$ cat config.mk
export PLATFORM = ihp-sg13g2
export DESIGN_NAME = exe_stage
export DESIGN_NICKNAME = d
export VERILOG_FILES = /design/src/rtl/arm_pkg.sv /design/src/rtl/val2_gen.sv /design/src/rtl/exe_stage.sv
export SDC_FILE = /design/constraint.sdc
export NUM_CORES = 1
export LEC_CHECK = 0
export ABC_AREA = 1
export BUFFER_PORTS_ARGS = -buffer_cell sg13g2_buf_1
export CAP_MARGIN = 20
export CELL_PAD_IN_SITES_DETAIL_PLACEMENT = 1
export CELL_PAD_IN_SITES_GLOBAL_PLACEMENT = 2
export CORE_ASPECT_RATIO = 1.25
export CORE_MARGIN = 35
export CORE_UTILIZATION = 36
export DETAILED_ROUTE_END_ITERATION = 12
export PLACE_DENSITY_LB_ADDON = 0.05
export SYNTH_ARGS = -nofsm -noshare
export SYNTH_HDL_FRONTEND = slang
export SYNTH_SLANG_ARGS = --single-unit
$ cat constraint.sdc
create_clock -name clk -period 8.9 [get_ports clk]
set_input_delay 0.445 -clock clk [delete_from_list [all_inputs] [get_ports clk]]
set_output_delay 0.445 -clock clk [all_outputs]
set_load 0.05 [all_outputs]
$ cat src/rtl/arm_pkg.sv
// arm_pkg: shared ALU opcodes, shift types and forward-select codes
package arm_pkg;
    localparam logic [3:0] EXE_MOV = 4'b0001;
    localparam logic [3:0] EXE_MVN = 4'b1001;
    localparam logic [3:0] EXE_ADD = 4'b0010;
    localparam logic [3:0] EXE_ADC = 4'b0011;
    localparam logic [3:0] EXE_SUB = 4'b0100;
    localparam logic [3:0] EXE_SBC = 4'b0101;
    localparam logic [3:0] EXE_AND = 4'b0110;
    localparam logic [3:0] EXE_ORR = 4'b0111;
    localparam logic [3:0] EXE_EOR = 4'b1000;
    localparam logic [1:0] SH_LSL = 2'b00;
    localparam logic [1:0] SH_LSR = 2'b01;
    localparam logic [1:0] SH_ASR = 2'b10;
    localparam logic [1:0] SH_ROR = 2'b11;
    localparam logic [1:0] FWD_REG = 2'b00;
    localparam logic [1:0] FWD_MEM = 2'b01;
    localparam logic [1:0] FWD_WB = 2'b10;
endpackage

$ cat src/rtl/val2_gen.sv
// val2_gen: combinational operand-2 generator (memory offset, rotated immediate, shifted register)
// Ports: mem - load/store offset mode; imm - immediate mode; so - 12-bit shifter field;
//        op2r - register operand; val2 - generated operand 2
module val2_gen
    import arm_pkg::*;
#(
    parameter int DW = 32
) (
    input  logic          mem,
    input  logic          imm,
    input  logic [11:0]   so,
    input  logic [DW-1:0] op2r,
    output logic [DW-1:0] val2
);
    function automatic logic [DW-1:0] ror(input logic [DW-1:0] x, input logic [4:0] r);
        ror = (x >> r) | (x << (DW - int'(r)));
    endfunction

    logic [4:0] amt;

    always_comb begin
        amt = so[11:7];
        val2 = mem ? {{(DW-12){1'b0}}, so}
             : imm ? ror({{(DW-8){1'b0}}, so[7:0]}, {so[11:8], 1'b0})
             : so[6:5] == SH_LSL ? op2r << amt
             : so[6:5] == SH_LSR ? op2r >> amt
             : so[6:5] == SH_ASR ? $unsigned($signed(op2r) >>> amt)
             : ror(op2r, amt);
    end
endmodule

$ cat src/rtl/exe_stage.sv
// exe_stage: ARM execute stage - operand select, ALU, NZCV status and EXE/MEM register
// Ports: clk/rst (sync active-high); freeze holds EXE/MEM and status; ID/EXE control, operands,
//        shifter field, branch offset and forwarding inputs; outputs branch_taken/branch_addr
//        (combinational), status (NZCV) and registered wb/mem controls, alu_res_out, st_val_out, dest_out.
// Macro EXE_FWD_EN: when defined, sel_src1/sel_src2 choose forwarded data; otherwise they are ignored.
module exe_stage
    import arm_pkg::*;
#(
    parameter int DW = 32,
    parameter int RW = 4
) (
    input  logic          clk,
    input  logic          rst,
    input  logic          freeze,
    input  logic          wb_en_in,
    input  logic          mem_r_en_in,
    input  logic          mem_w_en_in,
    input  logic          b_in,
    input  logic          s_in,
    input  logic          imm_in,
    input  logic [3:0]    exe_cmd,
    input  logic [DW-1:0] pc_in,
    input  logic [DW-1:0] val_rn,
    input  logic [DW-1:0] val_rm,
    input  logic [11:0]   shift_operand,
    input  logic [23:0]   signed_imm_24,
    input  logic [RW-1:0] dest_in,
    input  logic [1:0]    sel_src1,
    input  logic [1:0]    sel_src2,
    input  logic [DW-1:0] fwd_mem_val,
    input  logic [DW-1:0] fwd_wb_val,
    output logic          branch_taken,
    output logic [DW-1:0] branch_addr,
    output logic [3:0]    status,
    output logic          wb_en_out,
    output logic          mem_r_en_out,
    output logic          mem_w_en_out,
    output logic [DW-1:0] alu_res_out,
    output logic [DW-1:0] st_val_out,
    output logic [RW-1:0] dest_out
);
    logic [DW-1:0] op1, op2r, val2, res;
    logic [DW:0]   sum;
    logic          is_add, is_sub, c, v;

`ifdef EXE_FWD_EN
    assign op1  = sel_src1 == FWD_MEM ? fwd_mem_val : sel_src1 == FWD_WB ? fwd_wb_val : val_rn;
    assign op2r = sel_src2 == FWD_MEM ? fwd_mem_val : sel_src2 == FWD_WB ? fwd_wb_val : val_rm;
`else
    logic unused_fwd;
    assign unused_fwd = ^{sel_src1, sel_src2, fwd_mem_val, fwd_wb_val};
    assign op1  = val_rn;
    assign op2r = val_rm;
`endif

    val2_gen #(.DW(DW)) u_val2 (
        .mem  (mem_r_en_in | mem_w_en_in),
        .imm  (imm_in),
        .so   (shift_operand),
        .op2r (op2r),
        .val2 (val2)
    );

    assign branch_taken = b_in;
    assign branch_addr  = pc_in + {{(DW-26){signed_imm_24[23]}}, signed_imm_24, 2'b00};

    // Subtraction carry is the inverse of bit DW of the 33-bit difference (NOT borrow).
    always_comb begin
        is_add = exe_cmd == EXE_ADD || exe_cmd == EXE_ADC;
        is_sub = exe_cmd == EXE_SUB || exe_cmd == EXE_SBC;
        sum = exe_cmd == EXE_ADD ? {1'b0, op1} + {1'b0, val2}
            : exe_cmd == EXE_ADC ? {1'b0, op1} + {1'b0, val2} + {{DW{1'b0}}, status[1]}
            : exe_cmd == EXE_SUB ? {1'b0, op1} - {1'b0, val2}
            : exe_cmd == EXE_SBC ? {1'b0, op1} - {1'b0, val2} - {{DW{1'b0}}, ~status[1]}
            : '0;
        res = exe_cmd == EXE_MOV ? val2
            : exe_cmd == EXE_MVN ? ~val2
            : is_add || is_sub ? sum[DW-1:0]
            : exe_cmd == EXE_AND ? op1 & val2
            : exe_cmd == EXE_ORR ? op1 | val2
            : exe_cmd == EXE_EOR ? op1 ^ val2
            : '0;
        c = is_add ? sum[DW] : is_sub ? ~sum[DW] : status[1];
        v = is_add ? (op1[DW-1] == val2[DW-1]) && (res[DW-1] != op1[DW-1])
          : is_sub ? (op1[DW-1] != val2[DW-1]) && (res[DW-1] != op1[DW-1])
          : status[0];
    end

    always_ff @(posedge clk) begin
        if (rst) begin
            status       <= '0;
            wb_en_out    <= 1'b0;
            mem_r_en_out <= 1'b0;
            mem_w_en_out <= 1'b0;
            alu_res_out  <= '0;
            st_val_out   <= '0;
            dest_out     <= '0;
        end else if (!freeze) begin
            if (s_in) status <= {res[DW-1], res == '0, c, v};
            wb_en_out    <= wb_en_in;
            mem_r_en_out <= mem_r_en_in;
            mem_w_en_out <= mem_w_en_in;
            alu_res_out  <= res;
            st_val_out   <= op2r;
            dest_out     <= dest_in;
        end
    end
endmodule

==> summary.md, run 1 <==
Clock network
- **CTS tree** built
- **# resized after CTS** 0
- **hold-fix buffers at CTS** 0
- **Root Driver** sg13g2_buf_16
- **count of H-tree levels built during CTS** 4
- **Clock Path Buffers** 2
- **number of post-CTS setup repair buffers** 0
- **clock latency on the worst-skew pair** 0.22 ns
- **number of buffers created by CTS** 17
- **clock slew at reported path FFs** 0.02 ns
- **# clock sinks** 75

Finish
- **Antenna Cells** 0
- **net count reported at finish** 3471
- **count of non-filler cells in the finished layout** 3257
- **leading cell type in the layout, fill and taps excluded** sg13g2_nand2_1
- **highest-count cells in the layout ignoring fill and taps** sg13g2_nand2_1, sg13g2_buf_1, sg13g2_o21ai_1
- **Area growth, synth to finish** 8.21%
- **share of layout cells above drive strength 1** 0.0528

Floorplanning
- **effective utilization at floorplan** 0.366
- **IO Count** 325
- **row cnt** 82
- **full die area** 0.124 mm²
- **Die Span Y** 384 µm
- **die boundary width** 321 µm
- **Tap Count** 0
- **core area** 0.0778 mm²

Setup path
- **CP max stage cell** sg13g2_o21ai_1
- **endpoint required time on the critical path** 9.00 ns
- **worst-path maximum fanout** 8
- **WS Path Type** in2reg
- **largest stage delay on the critical path** 0.29 ns
- **kind of start point of the critical path** primary input
- **element type at the critical path end** flop
- **most frequent CP cell** sg13g2_nand2_1
- **crit path DAT** 6.77 ns

Pwr
- **Leak** 2690 nW
- **pwr dens** 52.4 mW/mm²
- **maximum resistive drop on vdd** 0.00194 V

Logic synthesis
- **biggest area consumer among synthesized cells** sg13g2_nand2_1
- **Netlist cell types** 38
- **Gate Count Post-Synth** 2916
- **Cell Area, Synth** 0.0284 mm²
- **synthesis-stage register bit count** 75
- **mean cell area of the mapped netlist** 9.75 µm²
- **Syn. warnings** 1
- **cell types with the largest area share after synthesis** sg13g2_nand2_1, sg13g2_dfrbpq_1, sg13g2_o21ai_1
- **most frequently used flop master after synthesis** sg13g2_dfrbpq_1
- **part of the Yosys area used for sequential elements** 0.129
- **fraction of post-synthesis cell area in the top cell type by area** 0.174

Timing
- **final critical-path required period** 6.67 ns
- **Hold Vio Cnt, Final** 0
- **unrepaired setup endpoints after global routing** false
- **max-fanout violation count** 1
- **Max Freq** 150 MHz
- **aggregate negative setup slack** 0 ns
- **Tightest Pin Transition** 0.899 ns
- **setup-violating endpoint count in the final report** 0
- **Setup Skew** 0.00609 ns
- **Worst slew margin** 0.641
- **number of slew-limit violations in the final report** 0
- **period utilisation layout** 0.750

Flow run
- **Maximum Capacitance Violations** 0

Placed design
- **placed wire-length estimate** 97200 µm
- **instance count after placement with tap cells included** 3235
- **number of input and output port buffers inserted** 250
- **weighted congestion reported at the end of routability-driven placement** 0.604

Global route
- **vias in the first global route** 20400
- **largest net degree at the start of global routing** 17
- **GRT Residual Overflow** 0
- **number of antenna violations at the first check in global routing** 0
- **GRT Overall Usage** 0.113
- **global-route wire length before repair** 158000 µm

Min path
- **Hold Path Class** reg2reg

Routing
- **post-detailed-route count of antenna-violating nets** 0
- **detail-routed via count per cell** 6.40
- **Starting DRT DRC Count** 1570
- **DR DRC count** 0
- **length of the first detailed-routing pass in iterations** 7
- **WL/cell** 33.9 µm
- **total vias in the final route** 20900
- **drt total wl** 110000 µm

Outcome
- **violated checks** fanout limit
- **status** complete, but fails checks

==> state kept, by name, summed over array words and instances, names as in the netlist <==
name          cells
mem_w_en_out      1
mem_r_en_out      1
status            4
dest_out          4
alu_res_out      32
wb_en_out         1
st_val_out       32
==> area by class of cell <==
type	instances	area, µm²
Tie cell	75	544
Clock inverter	5	27.2
Timing Repair Buffer	434	3150
Clock buffer	17	771
Multi-Input combinational cell	2333	20800
Sequential cell	75	3670
Fill cell	6515	47000
Inverter	318	1850
==> worst max-delay path, delay by kind of cell <==
kind,cells,cell delay (ns)
AO/OA/AOI/OAI,9,1.37
XOR/XNOR,1,0.13
buffers and inverters,8,1.19
AND/OR/NAND/NOR,31,3.65
==> path summary, 6_finish.rpt <==
path / from / endpoint / slack (ns) / cells after the start
max: shift_operand[7] / status[2] / 2.23 / 49
min: st_val_out[28] / st_val_out[28] / 0.29 / 2
max reg2reg: status[1] / status[2] / 4.87 / 33
min reg2reg: st_val_out[28] / st_val_out[28] / 0.29 / 2
==> cell families (layout without fill, tap and decap cells) <==
logic type	count (synthesis)	after routing	share of synthesized area
flip-flops	75	75	0.129
other	1	75	0.000255
AO/OA/AOI/OAI	787	787	0.264
buffers and inverters	507	774	0.140
XOR/XNOR	96	96	0.0490
AND/OR/NAND/NOR	1440	1440	0.411
multiplexers	10	10	0.00638
==> cell usage after synthesis (10+ instances only) <==
cell	count
sg13g2_inv_1	291
sg13g2_xor2_1	28
sg13g2_or2_1	11
sg13g2_nor2_2	28
sg13g2_nand3_1	175
sg13g2_nand2b_1	60
sg13g2_inv_2	17
sg13g2_nor2b_2	10
sg13g2_a21o_1	22
sg13g2_buf_4	17
sg13g2_buf_8	20
sg13g2_nand2_1	680
sg13g2_o21ai_1	390
sg13g2_dfrbpq_1	75
sg13g2_nor4_1	11
sg13g2_a22oi_1	40
sg13g2_and2_1	25
sg13g2_nand2_2	70
sg13g2_a21oi_1	295
sg13g2_buf_2	34
sg13g2_nor2b_1	26
sg13g2_nand4_1	15
sg13g2_buf_1	111
sg13g2_xnor2_1	68
sg13g2_nor3_1	35
sg13g2_mux2_1	10
sg13g2_a21oi_2	10
sg13g2_nor2_1	276
sg13g2_a221oi_1	30
==> per-layer routing <==
layer	routed length [µm]	track usage	vias up	share of wire
Metal5	105	0	-	0.00095
Metal4	11300	0.0228	19	0.10
Metal3	41200	0.152	849	0.37
Metal2	57600	0.294	9815	0.52
Metal1	-	-	10200	-
==> report_power, final <==
part	internal [mW]	total, mW	switching (mW)
sequential	0.484	0.491	0.00722
combinational	0.201	0.723	0.522
clock	0.277	0.398	0.119
total	0.961	1.61	0.648
==> through the flow <==
stage	instance area [µm²]	utilization	hold WS, ns	total power [mW]	setup WS, ns
3_5_place_dp	30000	0.385	0.282	1.21	2.16
2_1_floorplan	29000	-	0.418	1.00	4.34
3_3_place_gp	30000	0.385	0.278	1.20	2.34
6_report	30800	0.396	0.286	1.61	2.23
5_1_grt	30800	0.396	0.301	1.70	1.72
4_1_cts	30800	0.396	0.289	1.62	2.43
Power figures use the tool's default switching activity.
==> inputs of run 2 (changes only) <==
Settings changed: CORE_UTILIZATION 36 to 30.
Clock period 8.9 ns to 5.6 ns, I/O delays scaled along.
==> run 2 against run 1 <==
Against the previous run:
- the run still ends with fanout limit unresolved
- via count grew 6.0%
- die area up 16%
- combinational power rose by 80%
- worst setup slack worse by 1.8 ns
- count of clock-buffer cells in the layout did not move
- core utilization fell by 3.0 points
- global-route usage is 0.69 points lower
- wire length up 9.1%
- largest cell class unchanged
- largest power group unchanged
==> summary.md, run 2 (synthesis gave the netlist of run 1 again) <==
Finish
- **highest-count cells in the layout ignoring fill and taps** sg13g2_buf_1, sg13g2_nand2_1, sg13g2_o21ai_1
- **biggest regs** alu_res_out (32), st_val_out (32)
- **net count reported at finish** 3872
- **Antenna Cells** 0
- **share of layout cells above drive strength 1** 0.0678
- **leading cell type in the layout, fill and taps excluded** sg13g2_buf_1
- **Area growth, synth to finish** 20.1%
- **share of the core filled with cells** 0.365
- **final-layout fill cell count** 7891

Clock network
- **hold-fix buffers at CTS** 0
- **count of H-tree levels built during CTS** 4
- **Clock Path Buffers** 2
- **CTS tree** built
- **clock latency on the worst-skew pair** 0.22 ns
- **Root Driver** sg13g2_buf_16
- **# clock sinks** 75
- **clock slew at reported path FFs** 0.03 ns
- **number of buffers created by CTS** 17

Timing
- **hold slack final** 0.244 ns
- **setup-violating endpoint count in the final report** 0
- **Tightest Pin Transition** 1.01 ns
- **Hold Vio Cnt, Final** 0
- **Worst slew margin** 0.597
- **max-fanout violation count** 1
- **period utilisation layout** 0.918
- **Setup Skew** 0.00983 ns
- **Max Freq** 194 MHz
- **number of slew-limit violations in the final report** 0
- **final critical-path required period** 5.14 ns

Placed design
- **placed wire-length estimate** 107000 µm
- **number of input and output port buffers inserted** 250
- **weighted congestion reported at the end of routability-driven placement** 0.589

Pwr
- **pwr dens** 79.4 mW/mm²
- **maximum resistive drop on vdd** 0.00305 V
- **Leak** 3420 nW

Flow run
- **Maximum Capacitance Violations** 0

Floorplanning
- **Tap Count** 0
- **row cnt** 90
- **core area** 0.0936 mm²
- **full die area** 0.143 mm²
- **effective utilization at floorplan** 0.304
- **IO Count** 325
- **Die Span Y** 414 µm
- **die boundary width** 345 µm

Global route
- **global-route wire length before repair** 171000 µm
- **GRT Overall Usage** 0.106
- **GRT Residual Overflow** 0
- **vias in the first global route** 21900
- **largest net degree at the start of global routing** 17
- **number of antenna violations at the first check in global routing** 0

Routing
- **post-detailed-route count of antenna-violating nets** 0
- **length of the first detailed-routing pass in iterations** 5
- **WL/cell** 32.9 µm
- **Starting DRT DRC Count** 1485
- **total vias in the final route** 22100
- **drt total wl** 120000 µm
- **DR DRC count** 0
- **detail-routed via count per cell** 6.04

Setup path
- **minimum setup slack among reg-to-reg paths** 2.10 ns
- **startpoint of the lowest-slack register-to-register path** status[1]
- **endpoint required time on the critical path** 5.70 ns
- **element type at the critical path end** flop
- **most frequent CP cell** sg13g2_nand2_1
- **worst reg2reg path endpoint** status[2]
- **CP max stage cell** sg13g2_a221oi_1
- **WS Path Type** in2reg
- **kind of start point of the critical path** primary input
- **worst-path maximum fanout** 8
- **crit path DAT** 5.25 ns
- **count of cells along the worst register-to-register path** 34
- **largest stage delay on the critical path** 0.28 ns

Outcome
- **status** complete, but fails checks
- **violated checks** fanout limit

Min path
- **Hold Path Class** in2reg
- **hold endpoint** status[0]
- **number of stages on the worst hold path** 2
- **hold wc startpoint** rst

-- run 2: cell types whose count changed in the layout (fill, tap and decap cells not counted), moves of 2 or more --
| cell | delta |
|---|---|
| sg13g2_nand2b_2 | +2 |
| sg13g2_buf_1 | +335 |
| sg13g2_buf_2 | +36 |
| sg13g2_buf_4 | +16 |
| sg13g2_nand2b_1 | -2 |
| sg13g2_buf_8 | +13 |
| sg13g2_nor2_2 | +5 |
| sg13g2_nor2_1 | -5 |
-- run 2: repair_timing --
item                                   4_1_cts  5_1_grt
setup buffers                                0       10
setup endpoints to repair                    0        9
resized for setup                            0       19
endpoints found under the hold margin        0        0
-- run 2: cell type report --
cell class,instances,area (µm²),share of cell area
inverter,318,1850,0.0540
clock inverter,5,27.2,0.000797
multi-input combinational,2333,20800,0.609
clock buffer,17,771,0.0226
timing repair buffer,835,6490,0.190
tie,75,544,0.0159
sequential,75,3670,0.108
-- run 2: worst max-delay path by stage --
stage	startpoint	to
after floorplan	shift_operand[8]	status[0]
after CTS	shift_operand[7]	status[0]
final	shift_operand[8]	status[2]
after global placement	shift_operand[7]	status[2]
after detailed placement	shift_operand[7]	status[2]
after global routing	shift_operand[8]	status[2]
-- run 2: metrics by stage --
step	setup TNS [ns]	std cells	area (µm²)	worst slack (ns)	total power, mW
final	0	3658	34200	0.458	2.71
after global routing	-0.0340	3658	34200	-0.0177	2.88
after CTS	0	3648	34000	0.185	2.72
after detailed placement	-0.232	3626	33200	-0.0879	2.08
after global placement	0	3626	33200	0.103	2.06
after floorplan	0	2990	29000	1.20	1.59
-- run 2: layer usage --
metal	wire length, µm	track usage	vias up
Metal5	180	0	-
Metal4	10100	0.0153	30
Metal3	44800	0.142	769
Metal2	65200	0.283	10300
Metal1	-	-	11000
-- run 2: power by group --
part	switching, mW	internal, mW	total, mW
Clock	0.189	0.440	0.632
Sequential	0.0117	0.769	0.780
Combinational	0.882	0.420	1.30
-- run 2: worst max-delay path, delay by kind of cell --
family	cells	cell delay (ns)
AOI/OAI and AO/OA	6	0.87
buffers and inverters	11	1.26
muxes	1	0.18
and+or+nand+nor	28	2.64
==> inputs of run 3 (changes only) <==
Settings changed: BUFFER_PORTS_ARGS -buffer_cell sg13g2_buf_1 to default, CORE_UTILIZATION 30 to 37, DONT_BUFFER_PORTS from default to 1.
Clock period 5.6 ns to 5.85 ns, I/O delays scaled along.
==> run 3 against run 2 <==
Against the previous run:
- the flow still finishes with violations (fanout limit)
- non-clock buffer count shrank 614
- final cell count shrank 17%
- hold slack lost 0.12 ns
- sequential power grew 4.4%
- die area shrank 16%
- core utilization grew 2.1 points
- critical path depth shrank 2
- register-to-register slack gained 0.02 ns
==> summary.md, run 3 (synthesis gave the netlist of run 1 again) <==
Timing
- **Worst slew margin** 0.660
- **aggregate negative setup slack** 0 ns
- **period utilisation layout** 0.878
- **Max Freq** 195 MHz
- **final critical-path required period** 5.14 ns
- **Tightest Pin Transition** 0.851 ns
- **Hold Vio Cnt, Final** 0
- **unrepaired setup endpoints after global routing** false
- **Setup Skew** 0.00643 ns
- **number of slew-limit violations in the final report** 0
- **setup-violating endpoint count in the final report** 0
- **max-fanout violation count** 1

Setup path
- **crit path DAT** 5.24 ns
- **largest stage delay on the critical path** 0.28 ns
- **kind of start point of the critical path** primary input
- **element type at the critical path end** flop
- **endpoint required time on the critical path** 5.95 ns
- **count of cells along the worst register-to-register path** 35
- **most frequent CP cell** sg13g2_nand2_1
- **CP max stage cell** sg13g2_a221oi_1
- **worst reg2reg path endpoint** status[2]
- **WS Path Type** in2reg
- **startpoint of the lowest-slack register-to-register path** status[1]
- **worst-path maximum fanout** 75
- **minimum setup slack among reg-to-reg paths** 2.12 ns

Floorplanning
- **IO Count** 325
- **full die area** 0.121 mm²
- **core area** 0.0758 mm²
- **Tap Count** 0
- **die boundary width** 318 µm
- **Die Span Y** 380 µm
- **row cnt** 81
- **effective utilization at floorplan** 0.375

Min path
- **number of stages on the worst hold path** 1
- **Hold Path Class** in2reg
- **hold endpoint** status[0]
- **hold wc startpoint** rst

Pwr
- **sequential power share** 0.345
- **internal power summed over all cells** 1.44 mW
- **maximum resistive drop on vdd** 0.00219 V
- **P_sw** 0.920 mW
- **Leak** 2670 nW
- **share of total power consumed by net switching** 0.390
- **relative contribution of combinational cells to total power** 0.402
- **pwr dens** 80.6 mW/mm²
- **share of total power in the clock network** 0.253

Global route
- **number of antenna violations at the first check in global routing** 0
- **vias in the first global route** 19500
- **GRT Overall Usage** 0.113
- **largest net degree at the start of global routing** 76
- **global-route wire length before repair** 153000 µm
- **GRT Residual Overflow** 0

Routing
- **post-detailed-route count of antenna-violating nets** 0
- **DR DRC count** 0
- **total Metal3 wirelength after detailed routing** 40900 µm
- **routed wl Metal4** 9450 µm
- **drt total wl** 109000 µm
- **total vias in the final route** 20200
- **length of the first detailed-routing pass in iterations** 4
- **Starting DRT DRC Count** 1479
- **detail-routed via count per cell** 6.64
- **Metal2 WL** 58000 µm
- **WL/cell** 35.7 µm

Finish
- **highest-count cells in the layout ignoring fill and taps** sg13g2_nand2_1, sg13g2_o21ai_1, sg13g2_inv_1
- **biggest regs** alu_res_out (32), st_val_out (32)
- **share of layout cells above drive strength 1** 0.0621
- **net count reported at finish** 3258
- **leading cell type in the layout, fill and taps excluded** sg13g2_nand2_1
- **Antenna Cells** 0
- **share of the core filled with cells** 0.386
- **Area growth, synth to finish** 3.02%

Clock network
- **clock slew at reported path FFs** 0.02 ns
- **number of post-CTS setup repair buffers** 0
- **CTS tree** built
- **Root Driver** sg13g2_buf_16
- **# resized after CTS** 0
- **# clock sinks** 75
- **count of H-tree levels built during CTS** 4
- **Clock Path Buffers** 2
- **number of buffers created by CTS** 17
- **hold-fix buffers at CTS** 0
- **clock latency on the worst-skew pair** 0.22 ns

Placed design
- **placed wire-length estimate** 94500 µm
- **weighted congestion reported at the end of routability-driven placement** 0.616
- **number of input and output port buffers inserted** 0

Outcome
- **violated checks** fanout limit
- **status** complete, but fails checks

Flow run
- **Maximum Capacitance Violations** 0

run 3: changes by cell type in the layout (fill, tap and decap cells not counted), sizes merged:
cell / before / now
buf: 852 / 238
run 3: final cells by class:
cell class                      count  area [µm²]
Clock inverter                      5        27.2
Fill cell                        6354       46500
Clock buffer                       17         771
Tie cell                           75         544
Sequential cell                    75        3670
Timing Repair Buffer              221        1670
Multi-Input combinational cell   2333       20800
Inverter                          318        1850
run 3: how the worst max path moves through the flow:
| stage | from | to | slack, ns | depth (start not counted) |
|---|---|---|---|---|
| after CTS | shift_operand[8] | status[2] | 0.75 | 52 |
| after global routing | shift_operand[8] | status[2] | 0.13 | 54 |
| after floorplan | shift_operand[8] | status[0] | 1.44 | 56 |
| after global placement | shift_operand[7] | status[2] | 0.57 | 53 |
| after detailed placement | shift_operand[8] | status[2] | 0.46 | 52 |
| final | shift_operand[8] | status[0] | 0.71 | 44 |
run 3: through the flow:
stage                     total power [mW]  setup slack [ns]  instance area (µm²)  cells  hold slack [ns]
after detailed placement              1.76             0.462                28500   3022            0.349
after global placement                1.74             0.570                28500   3022            0.347
final                                 2.36             0.713                29300   3044            0.122
after global routing                  2.49             0.126                29300   3044           0.0685
after CTS                             2.37             0.750                29300   3044           0.0484
after floorplan                       1.53              1.44                29000   2990            0.342
run 3: worst max-delay path, delay by kind of cell:
kind	cells	cell delay, ns
AOI/OAI and AO/OA	5	0.81
and+or+nand+nor	30	2.96
muxes	1	0.16
buffers and inverters	8	0.97
run 3: metal layers:
metal   track usage  up-vias  share of wire
Metal5            0        -         0.0024
Metal4       0.0143       28          0.087
Metal3        0.153      827           0.38
Metal2        0.302     9602           0.53
Metal1            -     9753              -
run 3: power groups by stage:
stage	Combinational [mW]	Sequential (mW)	Clock, mW
2_1_floorplan	0.718	0.809	0
3_3_place_gp	0.921	0.822	0
3_5_place_dp	0.939	0.823	0
4_1_cts	0.943	0.818	0.609
5_1_grt	1.04	0.819	0.628
6_report	0.950	0.814	0.597
